<file path="src/rtl/shift_sequencer.sv">
// Multi-pass sequencer for the single-step MIC-1 shifter (SLL8 / SRA1).
// Optional macro SHIFT_SEQ_EARLY_EXIT_EN: leave RUN once further passes cannot change the result.
module shift_sequencer #(
    parameter int CNT_W    = 5,
    parameter int SLL8_MAX = 4,
    parameter int SRA1_MAX = 31
) (
    input  logic             clk,
    input  logic             reset_n,
    input  logic             start,
    input  logic [1:0]       op,
    input  logic [CNT_W-1:0] count,
    input  logic [31:0]      din,
    output logic             busy,
    output logic             done,
    output logic             err,
    output logic [31:0]      dout,
    output logic [31:0]      sh_in,
    output logic [1:0]       sh_set,
    input  logic [31:0]      sh_out
);

    localparam logic [1:0] OP_PASS = 2'b00;
    localparam logic [1:0] OP_SLL8 = 2'b01;
    localparam logic [1:0] OP_SRA1 = 2'b10;
    localparam logic [1:0] OP_ILL  = 2'b11;

    typedef enum logic [1:0] {
        ST_IDLE,
        ST_RUN,
        ST_DONE
    } state_t;

    state_t           state, state_nxt;
    logic [31:0]      acc;
    logic [1:0]       op_q;
    logic [CNT_W-1:0] cnt;
    logic [CNT_W-1:0] eff_cnt;
    logic             err_q;
    logic             early;
    logic             last_pass;

    // NOTE: every always_comb output gets a default first so no path can infer a latch.
    always_comb begin
        eff_cnt = '0;
        case (op)
            OP_SLL8: eff_cnt = (count > CNT_W'(SLL8_MAX)) ? CNT_W'(SLL8_MAX) : count;
            OP_SRA1: eff_cnt = (count > CNT_W'(SRA1_MAX)) ? CNT_W'(SRA1_MAX) : count;
            default: eff_cnt = '0;
        endcase
    end

    always_comb begin
`ifdef SHIFT_SEQ_EARLY_EXIT_EN
        early = ((op_q == OP_SLL8) && (sh_out == 32'h0000_0000)) ||
                ((op_q == OP_SRA1) && ((sh_out == 32'h0000_0000) || (sh_out == 32'hFFFF_FFFF)));
`else
        early = 1'b0;
`endif
        // cnt is loaded non-zero on entry to RUN, so exiting at 1 keeps it from wrapping
        last_pass = (cnt == CNT_W'(1)) || early;
    end

    always_comb begin
        state_nxt = state;
        case (state)
            ST_IDLE: if (start) state_nxt = (eff_cnt != '0) ? ST_RUN : ST_DONE;
            ST_RUN:  if (last_pass) state_nxt = ST_DONE;
            ST_DONE: state_nxt = ST_IDLE;
            default: state_nxt = ST_IDLE;
        endcase
    end

    // NOTE: sequential state is written with non-blocking assignments only.
    always_ff @(posedge clk) begin
        if (!reset_n) state <= ST_IDLE;
        else          state <= state_nxt;
    end

    always_ff @(posedge clk) begin
        if (!reset_n) begin
            acc   <= '0;
            op_q  <= OP_PASS;
            cnt   <= '0;
            dout  <= '0;
            err_q <= 1'b0;
        end else begin
            case (state)
                ST_IDLE: begin
                    if (start) begin
                        acc   <= din;
                        op_q  <= op;
                        cnt   <= eff_cnt;
                        err_q <= (op == OP_ILL);
                        if (eff_cnt == '0) dout <= din;
                    end
                end
                ST_RUN: begin
                    acc <= sh_out;
                    cnt <= cnt - CNT_W'(1);
                    if (last_pass) dout <= sh_out;
                end
                ST_DONE: err_q <= 1'b0;
                default: ;
            endcase
        end
    end

    // Illegal ops bypass RUN, so op_q reaching the shifter is always 01 or 10
    assign busy   = (state != ST_IDLE);
    assign done   = (state == ST_DONE);
    assign err    = err_q;
    assign sh_in  = (state == ST_RUN) ? acc : 32'h0000_0000;
    assign sh_set = (state == ST_RUN) ? op_q : 2'b00;

endmodule

</file>
<file path="config.mk">
export PLATFORM = ihp-sg13g2
export DESIGN_NAME = shift_sequencer
export DESIGN_NICKNAME = d
export VERILOG_FILES = /design/src/rtl/shift_sequencer.sv
export SDC_FILE = /design/constraint.sdc
export NUM_CORES = 1
export LEC_CHECK = 0
export CORE_MARGIN = 22
export CORE_UTILIZATION = 69
export CTS_BUF_LIST = sg13g2_buf_4 sg13g2_buf_8
export DETAILED_ROUTE_END_ITERATION = 12
export DONT_BUFFER_PORTS = 1
export GPL_TIMING_DRIVEN = 0
export HOLD_SLACK_MARGIN = 0.03
export PLACE_DENSITY = 0.95
export RECOVER_POWER = 50
export SETUP_SLACK_MARGIN = 0.15
export SYNTH_ARGS = -nofsm -noshare
export SYNTH_HDL_FRONTEND = slang
export SYNTH_SLANG_ARGS = --single-unit
</file>
<file path="constraint.sdc">
create_clock -name clk -period 1.85 [get_ports clk]
set_input_delay 0.37 -clock clk [delete_from_list [all_inputs] [get_ports clk]]
set_output_delay 0.37 -clock clk [all_outputs]
set_load 0.02 [all_outputs]
</file>
; ---- Yosys cells after proc, flatten, opt, wreduce, memory -nomap -nowiden
; Cells that the tools add are included.
; Widths: inputs -> output; s select.
[totals]
regBits = 74
in_bits = 74
output_inout_bits = 69
wordCells = 46
[classes]
add_sub_neg = 1
order_cmp = 1
n_eq_ne = 9
n_mux = 18
n_reduce_logical = 11
[op_table]
columns = cell, count
row1 = $mux 32, 5
row2 = $pmux 32 s2, 2
row3 = $pmux 5 s2, 2
row4 = $mux 5, 2
row5 = $mux 2, 4
row6 = $reduce_and 2->1, 4
row7 = $eq 2x2->1 const B, 3
row8 = $ne 2x2->1 const B, 3
row9 = $reduce_bool 2->1, 3
row10 = $eq 5x1->1 const B, 1
row11 = $gt 5x3->1 const B, 1
row12 = $logic_not 5->1, 1
row13 = $reduce_bool 5->1, 1
row14 = $sub 5x1->5 const B, 1
row15 = $eq 2x1->1 const B, 2
row16 = $pmux 2 s2, 1
row17 = $reduce_and 4->1, 1
row18 = $logic_not 2->1, 1
row19 = $pmux 1 s2, 1
row20 = $mux 1, 1

; ---- Depth between registers and ports, before layout
; Gate-level depths: netlist of run 1.
[logic_depth]
depth_word = 7
depth_mapped = 6
mapped_depth_nobuf = 4

; ---- Worst setup path after synthesis of run 1
; No wires, ideal clock.
[synth_path]
kind = input -> register
start = in op[1]
end = reg dout[0]
setup_time_ns = 0.122
t_arrival_ns = 1.137
required_time_ns = 1.728
slack_ns = 0.592
stages = 6
n_path_buf = 2
path_cell_list = nor2b_2 a21o_2 a221oi_1 buf_8 buf_16 mux2_1
[synth_via]
elab_chain_cells = 5
word_cells_on_any_way = 6
cone_classes = 3 x eq/ne / 1 x mux / 2 x reduce/logical
[synth_rtl]
columns = item, line
row1 = start: declaration, 11  ; input logic [1:0] op,
row2 = $eq 2x2->1 / $eq 2x1->1 (equally long branches), 46  ; case (op)
row3 = $pmux 5 s2 (*), 46
row4 = $logic_not 5->1 (*), 95  ; if (eff_cnt == '0) dout <= din;
row5 = $ne 2x2->1 (no line) (*), -
row6 = $reduce_and 4->1 (no line) (*), -
row7 = end signal: assignment, 95
row8 = end signal: assignment, 101  ; if (last_pass) dout <= sh_out;
row9 = end: declaration, 17  ; output logic [31:0] dout,
; Every way passes the cells marked *; elsewhere a longest branch is shown, timed or not.
; A chain may end at the register's enable or synchronous reset.

; ---- Final worst setup path of run 1
[layout_path]
start = reg state[0]
end = out sh_in[28]
[layout_via]
elab_chain_cells = 2
[layout_rtl]
columns = item, line
row1 = start: declaration, 34  ; state_t state, state_nxt;
row2 = start signal: assignment, 77  ; else state <= state_nxt;
row3 = $eq 2x1->1, 113  ; assign sh_in = (state == ST_RUN) ? acc : 32'h0000_0000;
row4 = $mux 32, 113
row5 = end: declaration, 18  ; output logic [31:0] sh_in,
; No other way between the ends.

==> results.sh, run 1 <==
export IMPL_ant_nets=0
export IMPL_root_buffer="sg13g2_buf_4"
export IMPL_rsz0062_at_grt="false"
export IMPL_avg_synthesized_cell_area_sq_um=17.3
export IMPL_gp_congestion=0.542
export IMPL_drt_pass1_iter_count=5
export IMPL_timing_clock_skew_ns=0.00321
export IMPL_clk_transition_reported_paths_ns=0.03
export IMPL_yosysWarningCount=1
export IMPL_violations="max-fanout violations"
export IMPL_post_dp_hpwl_microns=14100
export IMPL_finalSetupViolations=0
export IMPL_vias_in_the_first_global_route=3431
export IMPL_p_switching_uw=804
export IMPL_run_status="complete, but fails checks"
export IMPL_layout_common_cells="sg13g2_and2_1, sg13g2_tiehi, sg13g2_dfrbpq_1, sg13g2_nand2_1, sg13g2_mux2_1"
export IMPL_clock_buffer_count_from_cts=17
export IMPL_htree_levels=4
export IMPL_number_of_distinct_library_cell_variants_in_the_gate_level_netlist_after_synthesis=30
export IMPL_critical_path_n_buffers_inverters=5
export IMPL_start_util_pct=71.1
export IMPL_worst_path_largest_cell_delay_ns=0.20
export IMPL_timing_final_max_slew_violations=0
export IMPL_cts_sinks=74
export IMPL_worstRegToRegCells=8
export IMPL_layout_filler_cells=386
export IMPL_die_width_microns=149
export IMPL_synth_top_cells_by_area="sg13g2_dfrbpq_1, sg13g2_mux2_1, sg13g2_and2_1, sg13g2_nand2_1, sg13g2_a21oi_1"
export IMPL_place_port_buffers=0
export IMPL_r2r_end="dout[4]"
export IMPL_criticalPathCategory="reg2out"
export IMPL_cp_top_family="buffers and inverters"
export IMPL_syn_inst=438
export IMPL_total_power_uw=4080
export IMPL_layout_nets=636
export IMPL_proportion_of_power_drawn_by_combinational_gates_pct=13.8
export IMPL_floorplan_io_pins=143
export IMPL_period_minus_slack_ns=1.65
export IMPL_routed_via_count=3428
export IMPL_dieArea_sq_um=22100
export IMPL_routedWlPerCell_microns=30.9
export IMPL_hold_end="op_q[1]"
export IMPL_timing_critical_path_to_type="output pin"
export IMPL_initialDrtViolationCount=264
export IMPL_path_common_cell="sg13g2_buf_8"
export IMPL_tns_ns=0
export IMPL_coreArea_sq_um=10600
export IMPL_critical_path_launch_point_type="register"
export IMPL_critical_path_cell_chain="nor2b_1 > buf_8 > buf_4 > buf_8 > buf_4 > buf_8 > and2_2"
export IMPL_power_ir_vdd_worst_mv=4.12
export IMPL_synthesis_area_sq_um=7560
export IMPL_number_of_placed_cells_counting_well_taps=541
export IMPL_global_route_usage_total_pct=10.9
export IMPL_power_leakage_uw=0.180
export IMPL_final_layout_size_suffix_gt1_share_pct=11.5
export IMPL_hold_path_startpoint="op[1]"
export IMPL_metal2_length_microns=9380
export IMPL_multi_input_area_sq_um=3500
export IMPL_synth_yosys_seq_area_share_pct=48.0
export IMPL_max_fanout_violation_count=1
export IMPL_design_internal_power_uw=3280
export IMPL_holdPathStages=2
export IMPL_stdcell_count=566
export IMPL_r2r_start="state[0]"
export IMPL_tightestPinTransition_ns=0.266
export IMPL_max_slew_margin_rel_pct=89.4
export IMPL_power_clock_fraction_pct=26.6
export IMPL_hp_class="in2reg"
export IMPL_grt_start_max_net_pins=17
export IMPL_netlist_top_cell_by_area="sg13g2_dfrbpq_1"
export IMPL_antenna_violations_before_repair=0
export IMPL_cts_tree="done"
export IMPL_required_ns=1.48
export IMPL_metal4RoutedLength_microns=1140
export IMPL_synth_top_area_share_pct=48.0
export IMPL_drt_total_wl_microns=17500
export IMPL_tapcell_inserted=0
export IMPL_timing_final_crit_share_pct=89.3
export IMPL_count_of_final_hold_check_violations=0
export IMPL_die_y_microns=149
export IMPL_rrSetupSlack_ns=0.21
export IMPL_detail_routed_via_count_per_cell=6.06
export IMPL_critical_path_slowest_cell="sg13g2_dfrbpq_2"
export IMPL_wl_metal3_microns=6960
export IMPL_cts_path_max_buffers=2
export IMPL_route_detailed_drc=0
export IMPL_cp_arrival_ns=1.28
export IMPL_worst_path_fanout_max=8
export IMPL_power_per_unit_of_standard_cell_area_nw_per_um2=463
export IMPL_power_frac_seq_pct=59.6
export IMPL_layout_commonest_cell="sg13g2_and2_1"
export IMPL_clk_insertion_delay_late_ns=0.33
export IMPL_grt_pass1_wl_microns=25800
export IMPL_floorplan_rows=27
export IMPL_grt_ovfl_total=0
export IMPL_timing_max_cap_violations=0
export IMPL_synth_seq_cells=74
export IMPL_max_freq_ghz=0.605
export IMPL_swShare_pct=19.7
export IMPL_sequential_cell_area_sq_um=3630
export IMPL_layout_area_overhead_vs_synth_pct=16.5
export IMPL_insertedDiodeCount=0
==> per-stage QoR <==
stage | utilization [%] | cell area, sq um | hold WS [ns] | worst slack [ns]
2_1_floorplan | - | 8090 | 0.277 | 0.592
3_3_place_gp | 76.1 | 8090 | 0.284 | 0.451
3_5_place_dp | 78.1 | 8310 | 0.290 | 0.135
4_1_cts | 83.3 | 8860 | 0.138 | 0.153
5_1_grt | 82.8 | 8810 | 0.120 | 0.105
6_report | 82.8 | 8810 | 0.149 | 0.198
==> sequential cells by signal, indices dropped and copies added, names as in the netlist <==
name / cells
acc: 32
cnt: 5
dout: 32
err: 1
op_q: 2
state: 2
==> power groups by stage <==
| stage | registers (uW) | logic (uW) | clock network (uW) |
|---|---|---|---|
| after global placement | 2450 | 494 | 0 |
| after global routing | 2440 | 612 | 1160 |
| final | 2430 | 564 | 1080 |
| after CTS | 2440 | 568 | 1100 |
| after detailed placement | 2460 | 543 | 0 |
| after floorplan | 2430 | 423 | 0 |
==> worst max path at each step <==
stage,start,endpoint,depth (start not counted)
after floorplan,op[1],dout[0],6
after global placement,state[0],sh_in[30],5
after detailed placement,state[0],sh_in[28],7
after CTS,state[0],sh_in[11],7
after global routing,state[0],dout[4],8
final,state[0],sh_in[28],7
==> cell usage after synthesis (all sizes together) <==
cell    count
a21o        5
a21oi      40
a221oi      4
a22oi       1
and2       99
buf        34
dfrbpq     74
inv         5
mux2       64
nand2      68
nand2b      3
nand3       3
nand4       2
nor2       10
nor2b       6
nor3        6
nor4        2
o21ai       6
or2         3
or3         1
tiehi       1
xnor2       1
==> layout make-up <==
class | instances | area share [%]
buffer | 34 | 4.41
inverter | 5 | 0.309
clock inverter | 6 | 0.371
multi-input combinational | 324 | 39.8
timing repair buffer | 32 | 3.42
clock buffer | 17 | 4.45
tie | 74 | 6.10
sequential | 74 | 41.2
==> per-layer routing <==
metal	track usage, %	vias to the layer above	share of wire (%)
Metal5	0	-	0
Metal2	30.0	1570	54
Metal1	-	1689	-
Metal4	0.212	0	6.5
Metal3	15.4	169	40
==> what timing repair did <==
| item | in CTS | in global routing |
|---|---|---|
| gates resized for setup | 40 | 6 |
| hold buffers | 0 | 0 |
| pin swaps | 7 | 1 |
| setup buffers | 0 | 2 |
| endpoints found under the setup margin | 34 | 36 |
==> kinds of logic (layout without fill, tap and decap cells) <==
family                    count (synthesis)  count (layout)  synth area share (%)
AOI/OAI and AO/OA                        56              56                  7.30
and+or+nand+nor                         203             203                  22.8
DFF                                      74              74                  48.0
muxes                                    64              64                  15.4
other                                     1              74                0.0960
buffers and inverters                    39              94                  6.19
xor gates and xnor gates                  1               1                 0.192
No activity file was read; power rests on OpenSTA's default activity.
==> run 2: changes to the inputs <==
--- a/constraint.sdc
+++ b/constraint.sdc
@@ -3,2 +3,2 @@
 set_output_delay 0.37 -clock clk [all_outputs]
-set_load 0.02 [all_outputs]
+set_load 0.005 [all_outputs]
==> run 2 against run 1 <==
The run still ends with max-fanout violations unresolved. Register-to-register slack about the same. Global-route usage decreased by 0.060 points. Fmax about the same. Non-clock buffer count unchanged. Clock skew decreased by 0.00050 ns. Final area decreased by 0.45%. Wire length decreased by 0.72%. Utilization decreased by 0.38 points. Critical path type unchanged. Critical endpoint is now sh_in[8]. Largest power group unchanged.
==> results.sh, run 2 (synthesized netlist as in run 1, its figures left out) <==
export IMPL_run_status="complete, but fails checks"
export IMPL_violations="max-fanout violations"
export IMPL_power_ir_vdd_worst_mv=3.76
export IMPL_drt_pass1_iter_count=5
export IMPL_cts_tree="done"
export IMPL_stdcell_count=566
export IMPL_grt_start_max_net_pins=17
export IMPL_cts_sinks=74
export IMPL_critical_path_slowest_cell="sg13g2_dfrbpq_2"
export IMPL_die_width_microns=149
export IMPL_criticalPathCategory="reg2out"
export IMPL_hp_class="in2reg"
export IMPL_cp_top_family="buffers and inverters"
export IMPL_dp_worst_setup_slack_ns=0.181
export IMPL_critical_path_n_buffers_inverters=5
export IMPL_timing_critical_path_to_type="output pin"
export IMPL_layout_common_cells="sg13g2_and2_1, sg13g2_tiehi, sg13g2_dfrbpq_1, sg13g2_nand2_1, sg13g2_mux2_1"
export IMPL_ant_nets=0
export IMPL_total_power_uw=4040
export IMPL_root_buffer="sg13g2_buf_4"
export IMPL_layout_nets=636
export IMPL_dieArea_sq_um=22100
export IMPL_clock_buffer_count_from_cts=17
export IMPL_coreArea_sq_um=10600
export IMPL_number_of_placed_cells_counting_well_taps=541
export IMPL_grt_ovfl_total=0
export IMPL_period_minus_slack_ns=1.65
export IMPL_tns_ns=0
export IMPL_power_leakage_uw=0.180
export IMPL_required_ns=1.48
export IMPL_max_slew_margin_rel_pct=90.1
export IMPL_rsz0062_at_grt="false"
export IMPL_detail_routed_via_count_per_cell=6.05
export IMPL_global_route_usage_total_pct=10.9
export IMPL_layout_filler_cells=394
export IMPL_place_port_buffers=0
export IMPL_postLayoutSetupSlackWorst_ns=0.198
export IMPL_floorplan_rows=27
export IMPL_critical_path_cell_chain="nor2b_1 > buf_8 > buf_4 > buf_8 > buf_2 > buf_8 > and2_1"
export IMPL_timing_final_crit_share_pct=89.3
export IMPL_drt_total_wl_microns=17400
export IMPL_timing_clock_skew_ns=0.00271
export IMPL_worst_path_fanout_max=8
export IMPL_cp_arrival_ns=1.28
export IMPL_holdBufCountCts=0
export IMPL_max_freq_ghz=0.605
export IMPL_timing_max_cap_violations=0
export IMPL_tapcell_inserted=0
export IMPL_power_per_unit_of_standard_cell_area_nw_per_um2=461
export IMPL_tightestPinTransition_ns=0.248
export IMPL_biggestRegsByFlops="acc: 32 flops, dout: 32 flops, cnt: 5 flops"
export IMPL_die_y_microns=149
export IMPL_worst_path_largest_cell_delay_ns=0.20
export IMPL_route_detailed_drc=0
export IMPL_clk_insertion_delay_late_ns=0.33
export IMPL_post_dp_hpwl_microns=14100
export IMPL_antenna_violations_before_repair=0
export IMPL_vias_in_the_first_global_route=3439
export IMPL_critical_path_launch_point_type="register"
export IMPL_count_of_final_hold_check_violations=0
export IMPL_clk_transition_reported_paths_ns=0.03
export IMPL_max_fanout_violation_count=1
export IMPL_layout_area_overhead_vs_synth_pct=16.0
export IMPL_insertedDiodeCount=0
export IMPL_gp_congestion=0.542
export IMPL_htree_levels=4
export IMPL_start_util_pct=71.1
export IMPL_grt_pass1_wl_microns=25600
export IMPL_cts_path_max_buffers=2
export IMPL_layout_commonest_cell="sg13g2_and2_1"
export IMPL_routedWlPerCell_microns=30.7
export IMPL_initialDrtViolationCount=243
export IMPL_finalSetupViolations=0
export IMPL_routed_via_count=3427
export IMPL_final_layout_size_suffix_gt1_share_pct=8.13
export IMPL_timing_final_max_slew_violations=0
export IMPL_path_common_cell="sg13g2_buf_8"
export IMPL_floorplan_io_pins=143
[run 2: changes by cell type in the layout (fill, tap and decap cells not counted)]
cell | before | now
sg13g2_buf_1 | 50 | 48
sg13g2_and2_1 | 75 | 96
sg13g2_and2_2 | 24 | 3
sg13g2_buf_4 | 5 | 4
sg13g2_buf_2 | 4 | 7
[run 2: power by group]
| group | internal, uW | switching (uW) | total (uW) |
|---|---|---|---|
| combinational | 269 | 279 | 547 |
| sequential | 2340 | 58.4 | 2400 |
| clock | 661 | 427 | 1090 |
[run 2: metal layers]
metal | global-route usage [%] | vias to the layer above | routed length [microns] | share of wire [%]
Metal5 | 0 | - | 55 | 0.32
Metal1 | - | 1691 | - | -
Metal3 | 15.3 | 161 | 6890 | 40
Metal4 | 0.212 | 8 | 988 | 5.7
Metal2 | 29.8 | 1567 | 9430 | 54
[run 2: timing repair]
item	in CTS	in global routing
gates resized for setup	16	7
setup buffers	0	2
setup endpoints to repair	34	36
[run 2: final timing paths]
kind | startpoint | end | slack, ns | cells after the start
min | op[1] | op_q[1] | 0.15 | 2
max reg2reg | state[0] | dout[4] | 0.21 | 8
max | state[0] | sh_in[8] | 0.20 | 7
min reg2reg | acc[15] | acc[15] | 0.30 | 2
[run 2: final cells by class]
class | count | area [sq um] | area share [%]
buffer | 34 | 386 | 4.41
clock buffer | 17 | 392 | 4.47
clock inverter | 6 | 32.7 | 0.373
inverter | 5 | 27.2 | 0.310
multi-input combinational | 324 | 3460 | 39.5
sequential | 74 | 3630 | 41.4
tie | 74 | 537 | 6.13
timing repair buffer | 32 | 301 | 3.44
[run 2: through the flow]
stage	utilization (%)	hold WS, ns	area, sq um
after floorplan	-	0.277	8090
after global placement	76.1	0.284	8090
after detailed placement	78.1	0.290	8310
after CTS	82.8	0.138	8800
after global routing	82.5	0.120	8770
final	82.5	0.146	8770
[run 2: worst reg2reg max path: stages (launching register included)]
cell	delay, ns
sg13g2_dfrbpq_2	0.20
sg13g2_buf_1	0.11
sg13g2_buf_1	0.17
sg13g2_nand4_1	0.13
sg13g2_a221oi_1	0.23
sg13g2_buf_8	0.15
sg13g2_buf_1	0.14
sg13g2_buf_2	0.20
sg13g2_mux2_1	0.20
==> run 3: changes to the inputs <==
- CELL_PAD_IN_SITES_DETAIL_PLACEMENT: not set -> 1
- CELL_PAD_IN_SITES_GLOBAL_PLACEMENT: not set -> 1
- CORE_UTILIZATION: 69 -> 54
==> run 3 against run 2 <==
Total power rose by 0.79%. Die area rose by 19%. Clock-buffer cell count did not move. Largest power group unchanged. Largest cell class unchanged. The flow still finishes with violations (max-fanout violations).
==> results.sh, run 3 (synthesized netlist as in run 1, its figures left out) <==
export IMPL_cts_path_max_buffers=2
export IMPL_run_status="complete, but fails checks"
export IMPL_groute_layer_metal2_usage_pct=27.4
export IMPL_hold_end="op_q[1]"
export IMPL_finalSetupViolations=0
export IMPL_power_leakage_uw=0.302
export IMPL_grt_ovfl_total=0
export IMPL_hold_worst_slack_ns=0.142
export IMPL_die_y_microns=162
export IMPL_drt_pass1_iter_count=4
export IMPL_floorplan_rows=31
export IMPL_power_per_unit_of_standard_cell_area_nw_per_um2=462
export IMPL_routedWlPerCell_microns=33.4
export IMPL_finish_utilization_pct=63.6
export IMPL_timing_final_crit_share_pct=89.6
export IMPL_hp_class="in2reg"
export IMPL_p_switching_uw=790
export IMPL_hold_path_startpoint="op[1]"
export IMPL_power_ir_vdd_worst_mv=4.92
export IMPL_final_layout_size_suffix_gt1_share_pct=7.94
export IMPL_floorplan_io_pins=143
export IMPL_coreArea_sq_um=13800
export IMPL_timing_final_max_slew_violations=0
export IMPL_grt_start_max_net_pins=17
export IMPL_power_frac_seq_pct=59.1
export IMPL_clock_buffer_count_from_cts=17
export IMPL_gp_congestion=0.543
export IMPL_critical_path_launch_point_type="register"
export IMPL_layout_nets=637
export IMPL_place_port_buffers=0
export IMPL_htree_levels=4
export IMPL_antenna_violations_before_repair=0
export IMPL_timing_critical_path_to_type="output pin"
export IMPL_max_freq_ghz=0.603
export IMPL_root_buffer="sg13g2_buf_4"
export IMPL_initialDrtViolationCount=172
export IMPL_insertedDiodeCount=0
export IMPL_max_fanout_violation_count=1
export IMPL_routed_via_count=3389
export IMPL_worst_path_fanout_max=8
export IMPL_tightestPinTransition_ns=0.264
export IMPL_r2r_end="dout[31]"
export IMPL_rrSetupSlack_ns=0.20
export IMPL_cp_arrival_ns=1.29
export IMPL_worstRegToRegCells=8
export IMPL_layout_area_overhead_vs_synth_pct=16.4
export IMPL_biggestRegsByFlops="acc: 32 flops, dout: 32 flops, cnt: 5 flops"
export IMPL_start_util_pct=54.6
export IMPL_design_internal_power_uw=3280
export IMPL_dieArea_sq_um=26300
export IMPL_global_route_peak_usage_layer="Metal2"
export IMPL_rsz0062_at_grt="false"
export IMPL_timing_clock_skew_ns=0.00382
export IMPL_criticalPathCategory="reg2out"
export IMPL_die_width_microns=162
export IMPL_metal3_usage_pct=13.4
export IMPL_route_detailed_drc=0
export IMPL_vias_in_the_first_global_route=3565
export IMPL_global_routing_metal4_resource_utilization_pct=0.0349
export IMPL_layout_common_cells="sg13g2_and2_1, sg13g2_dfrbpq_1, sg13g2_tiehi, sg13g2_nand2_1, sg13g2_mux2_1"
export IMPL_cts_tree="done"
export IMPL_swShare_pct=19.4
export IMPL_count_of_final_hold_check_violations=0
export IMPL_power_clock_fraction_pct=27.0
export IMPL_period_minus_slack_ns=1.66
export IMPL_grt_pass1_wl_microns=27800
export IMPL_proportion_of_power_drawn_by_combinational_gates_pct=13.9
export IMPL_tns_ns=0
export IMPL_clk_transition_reported_paths_ns=0.03
export IMPL_violations="max-fanout violations"
export IMPL_holdPathStages=2
export IMPL_post_dp_hpwl_microns=15400
export IMPL_timing_max_cap_violations=0
export IMPL_cts_sinks=74
export IMPL_clk_insertion_delay_late_ns=0.34
export IMPL_r2r_start="state[0]"
export IMPL_drt_total_wl_microns=18900
export IMPL_required_ns=1.48
export IMPL_tapcell_inserted=0
export IMPL_max_slew_margin_rel_pct=89.5
export IMPL_ant_nets=0
export IMPL_detail_routed_via_count_per_cell=5.98
export IMPL_global_route_usage_total_pct=9.77
export IMPL_layout_commonest_cell="sg13g2_and2_1"
-- run 3: power groups by stage --
| stage | sequential, uW | combinational [uW] | clock (uW) |
|---|---|---|---|
| 6_report | 2410 | 566 | 1100 |
| 5_1_grt | 2420 | 618 | 1180 |
| 4_1_cts | 2410 | 560 | 1110 |
| 3_5_place_dp | 2430 | 540 | 0 |
| 3_3_place_gp | 2420 | 492 | 0 |
| 2_1_floorplan | 2400 | 410 | 0 |
-- run 3: repair_timing --
action                                  4_1_cts  5_1_grt
endpoints found under the hold margin         0        0
hold buffers                                  0        0
endpoints found under the setup margin       54       48
setup buffers                                 0        3
resized for setup                            14        8
-- run 3: critical path, stage by stage (launching register included) --
cell and delay (ns):
sg13g2_dfrbpq_1 0.20, sg13g2_nor2b_1 0.15, sg13g2_buf_8 0.11, sg13g2_buf_4 0.10
sg13g2_buf_8 0.09, sg13g2_buf_2 0.09, sg13g2_buf_4 0.11, sg13g2_and2_1 0.12
-- run 3: through the flow --
stage	area (sq um)	total power, uW	worst slack [ns]	std cells
after floorplan	8090	2810	0.592	511
after global placement	8090	2910	0.479	511
after detailed placement	8310	2970	0.125	541
after CTS	8800	4080	0.159	564
after global routing	8800	4210	0.0799	567
final	8800	4070	0.192	567
-- run 3: worst max-delay path by stage --
stage               startpoint        end  cells after the start
floorplan                op[1]    dout[0]                      6
global placement      state[0]  sh_in[26]                      5
detailed placement    state[0]  sh_in[11]                      7
CTS                   state[0]  sh_in[27]                      7
global route          state[0]   dout[31]                      8
finish                state[0]  sh_in[19]                      7
-- run 3: final cells by class --
class	count	area, sq um
clock inverter	6	32.7
multi-input combinational	324	3460
sequential	74	3630
buffer	34	423
clock buffer	17	392
timing repair buffer	33	301
fill	919	5040
tie	74	537
inverter	5	27.2
-- run 3: per-layer routing --
metal	wire length, microns	share of wire [%]	vias up
Metal1	-	-	1688
Metal2	11100	58	1600
Metal3	7340	39	101
Metal4	517	2.7	0
Metal5	0	0	-
